==> src/rtl/lsu_pkg.sv <==
// lsu_pkg: shared encodings for the load/store unit.
// Bus sizes, RV32I load/store funct3 values and FSM states.
package lsu_pkg;

  localparam logic [1:0] HB_BYTE = 2'b00;
  localparam logic [1:0] HB_HALF = 2'b01;
  localparam logic [1:0] HB_WORD = 2'b10;

  localparam logic [2:0] F3_B  = 3'b000;
  localparam logic [2:0] F3_H  = 3'b001;
  localparam logic [2:0] F3_W  = 3'b010;
  localparam logic [2:0] F3_BU = 3'b100;
  localparam logic [2:0] F3_HU = 3'b101;

  localparam logic [2:0] S_IDLE = 3'b001;
  localparam logic [2:0] S_WAIT = 3'b010;
  localparam logic [2:0] S_RESP = 3'b100;

  localparam int SI_IDLE = 0;
  localparam int SI_WAIT = 1;
  localparam int SI_RESP = 2;

endpackage

==> src/rtl/lsu_extend.sv <==
// lsu_extend: funct3 legality, alignment check and
// sign/zero extension of lane-aligned load data.
module lsu_extend
  import lsu_pkg::*;
(
  input  logic [2:0]  f3_i,
  input  logic        we_i,
  input  logic [1:0]  addr_lo_i,
  input  logic [31:0] rdata_i,
  output logic        bad_o,
  output logic [31:0] ext_o
);

  logic legal;
  logic misal;

  // Decode size, reject illegal/misaligned, extend read data
  always_comb begin
    legal = 1'b0;
    misal = 1'b0;
    ext_o = rdata_i;
    case (f3_i)
      F3_B: begin
        legal = 1'b1;
        ext_o = {{24{rdata_i[7]}}, rdata_i[7:0]};
      end
      F3_H: begin
        legal = 1'b1;
        misal = addr_lo_i[0];
        ext_o = {{16{rdata_i[15]}}, rdata_i[15:0]};
      end
      F3_W: begin
        legal = 1'b1;
        misal = |addr_lo_i;
      end
      F3_BU: begin
        legal = !we_i;
      end
      F3_HU: begin
        legal = !we_i;
        misal = addr_lo_i[0];
      end
      default: begin
        legal = 1'b0;
      end
    endcase
    bad_o = !legal || misal;
  end

endmodule

==> src/rtl/lsu.sv <==
// lsu: load/store bus initiator with req/gnt handshake,
// grant timeout and one-cycle completion pulse.
module lsu
  import lsu_pkg::*;
#(
  parameter int TIMEOUT = 16
) (
  input  logic        clk_i,
  input  logic        rst_i,
  input  logic        lsu_req_i,
  input  logic        lsu_we_i,
  input  logic [2:0]  lsu_funct3_i,
  input  logic [31:0] lsu_addr_i,
  input  logic [31:0] lsu_wdata_i,
  output logic        lsu_busy_o,
  output logic        lsu_done_o,
  output logic [31:0] lsu_rdata_o,
  output logic        lsu_misalign_o,
  output logic        lsu_fault_o,
  output logic        req_o,
  input  logic        gnt_i,
  output logic [31:0] addr_o,
  output logic [31:0] wdata_o,
  output logic        we_o,
  output logic [1:0]  hb_o,
  input  logic [31:0] rdata_i
);

  localparam int CW =
    (TIMEOUT > 0) ? $clog2(TIMEOUT + 1) : 1;
  localparam logic [CW-1:0] CNT_LAST = CW'(TIMEOUT - 1);

  logic [2:0]    state_q, state_d;
  logic [CW-1:0] cnt_q, cnt_d;
  logic [31:0]   addr_q, addr_d;
  logic [31:0]   wdata_q, wdata_d;
  logic          we_q, we_d;
  logic [2:0]    f3_q, f3_d;
  logic [31:0]   rdata_q, rdata_d;
  logic          mis_q, mis_d;
  logic          flt_q, flt_d;

  logic          idle;
  logic [2:0]    f3_sel;
  logic          we_sel;
  logic          bad;
  logic [31:0]   ext;

  assign idle   = state_q[SI_IDLE];
  assign f3_sel = idle ? lsu_funct3_i : f3_q;
  assign we_sel = idle ? lsu_we_i : we_q;

  lsu_extend u_ext (
    .f3_i      (f3_sel),
    .we_i      (we_sel),
    .addr_lo_i (lsu_addr_i[1:0]),
    .rdata_i   (rdata_i),
    .bad_o     (bad),
    .ext_o     (ext)
  );

  assign lsu_busy_o     = !idle;
  assign lsu_done_o     = state_q[SI_RESP];
  assign lsu_misalign_o = state_q[SI_RESP] & mis_q;
  assign lsu_fault_o    = state_q[SI_RESP] & flt_q;
  assign lsu_rdata_o    = rdata_q;
  assign req_o          = state_q[SI_WAIT];
  assign addr_o         = addr_q;
  assign wdata_o        = wdata_q;
  assign we_o           = we_q;
  assign hb_o           = f3_q[1:0];

  // Next-state: accept, wait for grant or timeout, respond
  always_comb begin
    state_d = state_q;
    cnt_d   = cnt_q;
    addr_d  = addr_q;
    wdata_d = wdata_q;
    we_d    = we_q;
    f3_d    = f3_q;
    rdata_d = rdata_q;
    mis_d   = mis_q;
    flt_d   = flt_q;
    unique case (1'b1)
      state_q[SI_IDLE]: begin
        mis_d = 1'b0;
        flt_d = 1'b0;
        if (lsu_req_i) begin
          if (bad) begin
            mis_d   = 1'b1;
            state_d = S_RESP;
          end else begin
            addr_d  = lsu_addr_i;
            wdata_d = lsu_wdata_i;
            we_d    = lsu_we_i;
            f3_d    = lsu_funct3_i;
            cnt_d   = '0;
            state_d = S_WAIT;
          end
        end
      end
      state_q[SI_WAIT]: begin
        if (gnt_i) begin
          if (!we_q) rdata_d = ext;
          state_d = S_RESP;
        end else if (TIMEOUT != 0 && cnt_q == CNT_LAST) begin
          flt_d   = 1'b1;
          state_d = S_RESP;
        end else begin
          cnt_d = cnt_q + CW'(1);
        end
      end
      state_q[SI_RESP]: begin
        state_d = S_IDLE;
      end
      default: begin
        state_d = S_IDLE;
      end
    endcase
  end

  // State and bus registers with synchronous reset
  always_ff @(posedge clk_i) begin
    if (rst_i) begin
      state_q <= S_IDLE;
      cnt_q   <= '0;
      addr_q  <= '0;
      wdata_q <= '0;
      we_q    <= 1'b0;
      f3_q    <= '0;
      rdata_q <= '0;
      mis_q   <= 1'b0;
      flt_q   <= 1'b0;
    end else begin
      state_q <= state_d;
      cnt_q   <= cnt_d;
      addr_q  <= addr_d;
      wdata_q <= wdata_d;
      we_q    <= we_d;
      f3_q    <= f3_d;
      rdata_q <= rdata_d;
      mis_q   <= mis_d;
      flt_q   <= flt_d;
    end
  end

endmodule

==> config.mk <==
export PLATFORM = asap7
export DESIGN_NAME = lsu
export DESIGN_NICKNAME = d
export VERILOG_FILES = /design/src/rtl/lsu_pkg.sv /design/src/rtl/lsu_extend.sv /design/src/rtl/lsu.sv
export SDC_FILE = /design/constraint.sdc
export NUM_CORES = 1
export LEC_CHECK = 0
export ABC_AREA = 1
export BUFFER_PORTS_ARGS = -buffer_cell BUFx2_ASAP7_75t_R
export CORE_MARGIN = 1
export CORE_UTILIZATION = 56
export CORNER = BC
export DETAILED_ROUTE_END_ITERATION = 10
export PLACE_DENSITY_LB_ADDON = 0.15
export SKIP_CTS_REPAIR_TIMING = 1
export SYNTH_ARGS = -nofsm -noshare
export SYNTH_HDL_FRONTEND = slang
export SYNTH_SLANG_ARGS = --single-unit
==> constraint.sdc <==
# times in ps, capacitances in fF
create_clock -name clk_i -period 570 [get_ports clk_i]
set_input_delay 57 -clock clk_i [delete_from_list [all_inputs] [get_ports clk_i]]
set_output_delay 57 -clock clk_i [all_outputs]
set_load 2 [all_outputs]
# After elaboration in Yosys (flattened, before gate mapping)
# Index checks and enable logic that the tools add are counted.
# Widths: inputs -> output; s select.
[totals]
wordCells = 61
register_bits = 110
input_bits = 104
[op_classes]
n_reduce_logical = 15
bitwise_logic = 4
muxes = 20
add_sub_neg = 1
eq_ne = 11
[op_table]
columns = ["op", "count"]
rows = [
  ["$pmux 32 s2", 1],
  ["$mux 5", 4],
  ["$mux 3", 5],
  ["$pmux 5 s2", 1],
  ["$reduce_and 3->1", 3],
  ["$ne 2x2->1 const B", 4],
  ["$eq 3x3->1 const B", 2],
  ["$pmux 1 s2", 3],
  ["$pmux 3 s2", 1],
  ["$reduce_or 2->1", 3],
  ["$add 5x1->5 const B", 1],
  ["$eq 5x4->1 const B", 1],
  ["$mux 1", 5],
  ["$reduce_and 5->1", 1],
  ["$eq 3x1->1 const B", 1],
  ["$eq 3x2->1 const B", 1],
  ["$logic_not 1->1", 3],
  ["$logic_not 3->1", 1],
  ["$ne 3x2->1 const B", 1],
  ["$reduce_or 3->1", 1],
  ["$and 1x1->1", 2],
  ["$ne 2x1->1 const B", 1],
  ["$not 1->1", 2],
  ["$reduce_and 2->1", 1],
  ["other kinds (2)", 2],
]

# Logic depth before layout (Yosys ltp)
# Gate-level depths: netlist of run 1.
[depth]
depth_word = 9
ltp_mapped = 11

# Modules after synthesis
# A second synthesis of run 1 with hierarchy kept.
[hier_totals]
cells_unflattened = 604
hier_area_um2 = 76.341
[by_module_without_submodules]
columns = ["module", "area_each_um2", "seq_area_each_um2", "cells_per_inst", "instances"]
rows = [
  ["lsu", 67.899, 32.076, 531, 1],
  ["lsu_extend", 8.442, 0.000, 73, 1],
]

# Worst setup path before layout of run 1
# No wires, ideal clock.
[synth_path]
path_kind = "reg2reg"
startpoint = "register state_q[0]"
endpoint = "register rdata_q[21] (netlist: lsu_rdata_o[21])"
path_buffers = 3
arrival_ps = 217.3
stages_incl_launch_ff = 12
slack_ps = 341.9
cell_sequence = "DFFHQNx1 > BUFx6f > INVx4 > NAND2x2 > NAND2x2 > NAND2x2 > NOR2x2 > AOI21x1 > OA21x2 > BUFx6f > BUFx12f > AOI21x1"
[synth_between]
elab_chain_len = 3
elab_cells_between_ends = 4
classes_between = "eq/ne: 1; mux: 2; reduce/logical: 1"
[synth_lines]
columns = ["element", "line", "rtl"]
rows = [
  ["start: declaration", "lsu.sv:33", "logic [2:0] state_q, state_d;"],
  ["start signal: assignment", "lsu.sv:135", "state_q <= state_d;"],
  ["$mux 3 *", "lsu.sv:50", "assign f3_sel = idle ? lsu_funct3_i : f3_q;"],
  ["$eq 3x1->1 or $logic_not 3->1 (tied branches)", "lsu_extend.sv:22", "case (f3_i)"],
  ["$pmux 32 s2 *", "lsu_extend.sv:22", ""],
  ["end signal: assignment", "lsu.sv:141", "rdata_q <= rdata_d;"],
  ["end: declaration", "lsu.sv:39", "logic [31:0] rdata_q, rdata_d;"],
]
# Mark *: on every way between the ends. The rest lies on a longest branch, timed or not.
# A chain may end at the register's enable or synchronous reset.

# Final worst setup path of run 1
[layout_path]
startpoint = "register state_q[0]"
endpoint = "register f3_q[1]"
[layout_between]
elab_chain_len = 8
elab_cells_between_ends = 17
classes_between = "eq/ne: 4; mux: 4; bitwise: 1; reduce/logical: 8"
[layout_lines]
columns = ["element", "line", "rtl"]
rows = [
  ["$mux 3", "lsu.sv:50", ""],
  ["$eq 3x1->1, or another cell as far along", "lsu_extend.sv:22", ""],
  ["$reduce_or 3->1 (no source line) or $reduce_or 2->1 (tied branches)", "-", ""],
  ["$pmux 1 s2", "lsu_extend.sv:22", ""],
  ["$logic_not 1->1", "lsu_extend.sv:47", "bad_o = !legal || misal;"],
  ["$logic_or 1x1->1", "lsu_extend.sv:47", ""],
  ["$not 1->1 (no source line)", "-", ""],
  ["$reduce_and 3->1 (no source line) *", "-", ""],
  ["end signal: assignment", "lsu.sv:130", "f3_q <= '0;"],
  ["end signal: assignment", "lsu.sv:140", "f3_q <= f3_d;"],
  ["end: declaration", "lsu.sv:38", "logic [2:0] f3_q, f3_d;"],
]
# Marked as above.

==> results of run 1 <==
critical path, stage by stage, from the launching register on:
cell      delay (ps)
DFFHQNx1          93
NAND2x1           44
AOI21x1           14
NAND2x1           13
OAI21x1           19
NAND2x2           70
BUFx6f            48
OAI21x1           14
NOR2x1            11
routing by layer:
metal	wire (µm)	track usage, %	vias to the layer above
M6	0	0	0
M2	584	20.8	2775
M5	103	5.16	0
M3	694	18.3	314
M1	-	-	2316
M4	168	4.62	112
M7	0	0	-
state kept, by name (all words and copies together) (netlist names):
signal and cells:
addr_o 32, lsu_rdata_o 32, wdata_o 32, cnt_q 5
f3_q 3, state_q 3, flt_q 1, mis_q 1
we_o 1
cells in the mapped netlist:
library cell,count,area [µm²]
NAND2x2,3,0.437
XOR2x2,1,0.160
INVx2,1,0.0583
BUFx6f,3,0.437
AOI221x1,8,1.63
INVx4,1,0.0875
NOR2x1,95,8.31
OAI21x1,78,9.10
INVx5,1,0.102
NOR3x1,2,0.321
BUFx12f,1,0.262
AND4x1,1,0.102
AND2x2,72,6.30
OR3x1,1,0.0875
DFFHQNx1,110,32.1
NAND2x1,41,3.59
OR2x2,1,0.0875
INVx1,118,5.16
OA21x2,21,2.14
BUFx3,10,0.875
NOR2x2,1,0.146
BUFx2,24,1.75
AO21x1,17,1.49
AND3x1,4,0.350
AOI21x1,27,3.15
NAND3x1,1,0.160
through the flow:
stage / setup WS (ps) / power (W) / util (%)
6_report: 194 / 0.000707 / 69.4
5_1_grt: 185 / 0.000728 / 69.4
4_1_cts: 208 / 0.000711 / 69.4
3_5_place_dp: 206 / 0.000555 / 68.1
3_3_place_gp: 213 / 0.000552 / 68.1
2_1_floorplan: 342 / 0.000501 / -
logic make-up (layout without fill, tap and decap cells):
group | after synthesis | after routing | synth area share (%)
compound gates | 151 | 151 | 22.3
xor+xnor | 1 | 1 | 0.205
buf+inv | 159 | 347 | 11.1
flops | 110 | 110 | 40.9
simple gates | 222 | 222 | 25.4
path summary, 6_finish.rpt:
check        cells after the start            start         endpoint  slack, ps
min                              3  lsu_wdata_i[26]      wdata_o[26]         19
min reg2reg                      1  lsu_rdata_o[14]  lsu_rdata_o[14]         43
max reg2reg                      8       state_q[0]          f3_q[1]        194
max                              8       state_q[0]          f3_q[1]        194
power by group through the flow:
stage	Sequential, W	Clock, W	Combinational [W]
after floorplan	0.000351	0	0.000150
after global placement	0.000355	0	0.000197
after detailed placement	0.000355	0	0.000200
after CTS	0.000343	0.000167	0.000200
after global routing	0.000345	0.000174	0.000209
final	0.000343	0.000165	0.000199
final cells by class:
type	count	area (µm²)
fillers	762	41.8
multi-input cells	374	37.6
flip-flops and latches	110	32.1
repair buffers	210	15.5
inverters	121	5.44
well taps	86	2.51
clock buffers	14	1.65
clock inverters	2	0.146
==> impl_metrics.ini, run 1 <==
[routing]
post-route-drc-count = 0
firstDrtPassIters = 4
drtIter0Drc = 93
wire_per_inst_um = 1.69
viasPerCell = 6.02
drt-total-wl_mm = 1.55
vias = 5517
antenna_left = 0

[power]
leakagePower_nw = 56.7
p_per_area_nw_per_um2 = 7450
power_switching_w = 0.000213
intPower_w = 0.000494
ir_worst_vdd_v = 0.00300
combPwrFrac_pct = 28.2
swShare_pct = 30.1
power_frac_clock_pct = 23.3
power_frac_seq_pct = 48.5

[global_route]
grt_pass1_wl_mm = 2.49
first_global_vias = 5601
gr-total-overflow = 0
grt_start_max_net_pins = 59
grtUsageTotal_pct = 9.88

[finish]
antenna_cells = 0
layout_common_cells = BUFx2 (209), INVx1 (117), DFFHQNx1 (110)
final_common_cell = BUFx2
syn2layout_area_growth_pct = 21.1
final_nets = 930
drive_gt1_share_pct = 39.7
design_area_um2 = 94.9
final_cells = 917

[sta]
rsz0062_at_grt = no
final.setup.tns_ps = 0
maxSlewHeadroom_pct = 37.1
setup_viol = 0
finClkSkew_ps = 3.64
worst_slew_pin_slew_ps = 201
hold-worst-slack_ps = 18.5
fin_crit_ps = 376
slew_viol_final = 0
hold_violations = 0
timing.final.crit_share_pct = 65.9
fmax_mhz = 2660

[synthesis]
syn_nets = 747
synth-warning-count = 1
syn_avg_cell_area_um2 = 0.122
ys_seq_elements = 110
synth.distinct_cells = 26
synthCells = 643
ys_seq_area_share_pct = 40.9
synth_area_um2 = 78.4

[clocking]
cts_root_buffer = BUFx4
h-tree-depth = 3
clock_sinks = 110
insertion_delay_ps = 50
tritoncts = done
cts_buffer_depth = 2
clk_pin_slew_ps = 24
cts-buffers-inserted = 9

[die]
ios = 208
rows = 43
die_area_um2 = 191
core-area_um2 = 137
die_h_um = 13.8
initial_core_util_pct = 57.3
die_w_um = 13.8

[placed_design]
dp_hpwl_mm = 1.19
place_area_um2 = 93.1
gp_congestion = 0.557
dp.cells = 901
port-buffer-count = 207

[setup_path]
path_class = reg -> reg
endpoint_kind = flop
crit_fanout = 58
arrival_ps = 415
worstPathRequired_ps = 609
crit_path_start_kind = flop

[min_path]
hold_class = in -> reg

[run]
drv_cap = 0

[status]
outcome = finished clean
No activity file was read; power rests on OpenSTA's default activity.
==> run 2: changes to the inputs <==
--- a/config.mk
+++ b/config.mk
@@ -8,7 +8,7 @@
 export ABC_AREA = 1
 export BUFFER_PORTS_ARGS = -buffer_cell BUFx2_ASAP7_75t_R
 export CORE_MARGIN = 1
-export CORE_UTILIZATION = 56
+export CORE_UTILIZATION = 47
 export CORNER = BC
 export DETAILED_ROUTE_END_ITERATION = 10
 export PLACE_DENSITY_LB_ADDON = 0.15
==> constraint.sdc (replaced) <==
# times in ps, capacitances in fF
create_clock -name clk_i -period 310 [get_ports clk_i]
set_input_delay 31 -clock clk_i [delete_from_list [all_inputs] [get_ports clk_i]]
set_output_delay 31 -clock clk_i [all_outputs]
set_load 2 [all_outputs]
==> impl_metrics.ini, run 2 (same netlist as run 1, synthesis figures left out) <==
[routing]
drt-total-wl_mm = 1.67
post-route-drc-count = 0
antenna_left = 0
firstDrtPassIters = 3
vias = 6058
viasPerCell = 5.89
drtIter0Drc = 129
wire_per_inst_um = 1.62

[sta]
maxSlewHeadroom_pct = 71.5
finClkSkew_ps = 3.11
slew_viol_final = 0
worst_slew_pin_slew_ps = 91.1
fmax_mhz = 3790
rsz0062_at_grt = no
hold-worst-slack_ps = 1.66
final.setup.tns_ps = 0
setup_viol = 0
fin_crit_ps = 264
timing.final.crit_share_pct = 85.0
hold_violations = 0

[finish]
layout_common_cells = BUFx2 (308), INVx1 (117), DFFHQNx1 (110)
design_area_um2 = 103
final_nets = 1034
syn2layout_area_growth_pct = 31.7
antenna_cells = 0
final_common_cell = BUFx2
drive_gt1_share_pct = 46.4
utilization_pct = 63.3

[global_route]
grt_pass1_wl_mm = 2.59
first_global_vias = 5749
grtUsageTotal_pct = 8.72
m2_usage_pct = 18.8
gr-total-overflow = 0
grt_start_max_net_pins = 61
grtUsagem4_pct = 3.76
top_usage_layer = M2
use_m3_pct = 16.1

[die]
initial_core_util_pct = 48.1
rows = 47
ios = 208
die_area_um2 = 222
die_w_um = 14.9
core-area_um2 = 163
die_h_um = 14.9

[run]
drv_cap = 0

[power]
p_per_area_nw_per_um2 = 13200
leakagePower_nw = 62.0
ir_worst_vdd_v = 0.00473

[setup_path]
timing.rr.start = state_q[0]
r2r_end = addr_o[11]
worstPathRequired_ps = 350
endpoint_kind = flop
crit_fanout = 60
arrival_ps = 303
reg2reg_slack_ps = 46
r2r.worst_path.cells = 10
crit_path_start_kind = flop
path_class = reg -> reg

[min_path]
worstHoldStart = rdata_i[15]
min_to = lsu_rdata_o[15]
hold_class = in -> reg
hold_depth = 3

[placed_design]
gp_congestion = 0.554
place_area_um2 = 93.9
port-buffer-count = 207
dp_hpwl_mm = 1.23

[clocking]
h-tree-depth = 3
insertion_delay_ps = 49
cts_buffer_depth = 2
clk_pin_slew_ps = 23
cts_root_buffer = BUFx4
clock_sinks = 110
tritoncts = done
cts-buffers-inserted = 9

[status]
outcome = finished clean
-- run 2: cell count changes in the layout (fill, tap and decap cells not counted), sizes merged --
cell,before,now
INV,123,122
BUF,224,329
-- run 2: how the worst max path moves through the flow --
stage	from	to	slack, ps	cells after the start
after global placement	state_q[0]	addr_o[7]	66	10
after global routing	state_q[0]	addr_o[11]	30	10
after detailed placement	state_q[0]	addr_o[7]	60	10
after CTS	state_q[0]	addr_o[6]	62	10
after floorplan	state_q[0]	lsu_rdata_o[21]	82	11
final	state_q[0]	addr_o[11]	46	10
-- run 2: cell type report --
type,instances,area (µm²)
Clock buffer,15,2.04
Clock inverter,1,0.0729
Fill cell,842,59.9
Inverter,121,5.44
Multi-Input combinational cell,374,37.6
Sequential cell,110,32.1
Tap cell,94,2.74
Timing Repair Buffer,314,23.2
-- run 2: routing by layer --
metal	wire (µm)	share of wire, %
M2	633	38
M4	164	9.8
M6	0	0
M3	758	45
M5	109	6.5
M7	0	0
-- run 2: critical path, stage by stage (launching register included) --
cell	delay (ps)
DFFHQNx1	37
BUFx3	29
INVx4	17
NAND2x2	11
NAND2x2	12
OAI21x1	9
OAI21x1	20
NAND2x2	20
BUFx6f	30
AND2x2	33
NOR2x1	8
-- run 2: per-stage QoR --
step | cells | power [W] | setup slack [ps]
floorplan | 643 | 0.000922 | 81.9
global placement | 915 | 0.00101 | 66.4
detailed placement | 915 | 0.00102 | 60.2
CTS | 931 | 0.00134 | 62.5
global route | 1029 | 0.00140 | 29.9
finish | 1029 | 0.00136 | 46.5
-- run 2: where the power goes --
part / internal, W / switching [W]
Clock: 0.000170 / 0.000172
Sequential: 0.000600 / 0.0000278
Combinational: 0.000192 / 0.000203
Total: 0.000962 / 0.000402
==> run 3: changes to the inputs <==
--- a/config.mk
+++ b/config.mk
@@ -7,8 +7,10 @@
 export LEC_CHECK = 0
 export ABC_AREA = 1
 export BUFFER_PORTS_ARGS = -buffer_cell BUFx2_ASAP7_75t_R
+export CELL_PAD_IN_SITES_DETAIL_PLACEMENT = 1
+export CELL_PAD_IN_SITES_GLOBAL_PLACEMENT = 1
 export CORE_MARGIN = 1
-export CORE_UTILIZATION = 47
+export CORE_UTILIZATION = 35
 export CORNER = BC
 export DETAILED_ROUTE_END_ITERATION = 10
 export PLACE_DENSITY_LB_ADDON = 0.15
==> impl_metrics.ini, run 3 (same netlist as run 1, synthesis figures left out) <==
[finish]
design_area_um2 = 104
final_common_cell = BUFx2
antenna_cells = 0
drive_gt1_share_pct = 46.5
n_fill_cell = 1604
layout_common_cells = BUFx2 (307), INVx1 (117), DFFHQNx1 (110)
final_cells = 1046
utilization_pct = 47.0
syn2layout_area_growth_pct = 32.6
final_nets = 1036

[clocking]
clock_sinks = 110
insertion_delay_ps = 50
h-tree-depth = 3
cts_buffer_depth = 2
cts_root_buffer = BUFx4
tritoncts = done
cts-buffers-inserted = 9
clk_pin_slew_ps = 24

[sta]
rsz0062_at_grt = no
final.setup.tns_ps = 0
fmax_mhz = 3880
setup_viol = 0
slew_viol_final = 0
finClkSkew_ps = 2.81
hold_violations = 0
fin_ws_ps = 52.5
fin_crit_ps = 257
maxSlewHeadroom_pct = 48.3
timing.final.crit_share_pct = 83.1
worst_slew_pin_slew_ps = 165

[routing]
viasPerCell = 5.78
m4_length_um = 176
antenna_left = 0
wl_m2_um = 737
route.m3.wl_um = 873
vias = 6045
firstDrtPassIters = 4
wire_per_inst_um = 1.81
drt-total-wl_mm = 1.89
drtIter0Drc = 110
post-route-drc-count = 0

[power]
leakagePower_nw = 62.4
ir_worst_vdd_v = 0.00322
p_per_area_nw_per_um2 = 13200

[setup_path]
arrival_ps = 301
crit_fanout = 44
path_class = reg -> reg
worstPathRequired_ps = 353
endpoint_kind = flop
crit_path_start_kind = flop

[die]
core-area_um2 = 221
rows = 55
ios = 208
die_area_um2 = 288
die_h_um = 17.0
die_w_um = 17.0
initial_core_util_pct = 35.4

[placed_design]
gp_congestion = 0.535
dp.cells = 932
dp_hpwl_mm = 1.42
place_area_um2 = 94.7
port-buffer-count = 207
post-place-ws_ps = 58.6

[global_route]
grtUsageTotal_pct = 7.77
gr-total-overflow = 0
grt_start_max_net_pins = 48
grt_pass1_wl_mm = 2.88
first_global_vias = 5939

[run]
drv_cap = 0

[min_path]
hold_class = in -> reg

[status]
outcome = finished clean
run 3: cell types whose count changed in the layout (fill, tap and decap cells not counted), sizes merged:
cell,change
BUF,+1
run 3: path summary, 6_finish.rpt:
check	slack (ps)	endpoint	startpoint	depth (start not counted)
setup reg to reg	53	wdata_o[9]	state_q[0]	10
hold reg to reg	44	lsu_rdata_o[12]	lsu_rdata_o[12]	1
hold / removal	4	wdata_o[10]	lsu_wdata_i[10]	4
setup / recovery	53	wdata_o[9]	state_q[0]	10
run 3: power by group:
group	switching [W]	internal [W]
logic	0.000204	0.000195
registers	0.0000289	0.000600
clock network	0.000178	0.000170
run 3: area by class of cell:
type	instances	area [µm²]	share of cell area [%]
Clock buffer	14	2.01	1.94
Clock inverter	1	0.0729	0.0701
Inverter	121	5.44	5.23
Timing Repair Buffer	316	23.5	22.6
Tap cell	110	3.21	3.09
Multi-Input combinational cell	374	37.6	36.2
Sequential cell	110	32.1	30.9
run 3: worst max-delay path, cell delays in order, from the launching register on:
cell and delay, ps:
DFFHQNx1 57, BUFx6f 28, INVx4 12, NAND2x2 10
NAND2x2 12, OAI21x1 9, OAI21x1 20, NAND2x2 15
BUFx6f 24, AND2x2 31, NOR2x1 8
run 3: metrics by stage:
stage	hold slack [ps]	power [W]
3_5_place_dp	42.2	0.00102
5_1_grt	0.256	0.00142
6_report	3.67	0.00138
4_1_cts	-9.78	0.00136
3_3_place_gp	43.2	0.00102
2_1_floorplan	33.9	0.000922
run 3: routing by layer:
layer  part of all wire, %  vias to the layer above  global-route usage (%)
M5                     5.4                        0                    2.95
M7                       0                        -                       0
M6                       0                        0                       0
M3                      46                      301                    14.7
M1                       -                     2527                       -
M2                      39                     3094                    17.1
M4                     9.3                      123                    3.46
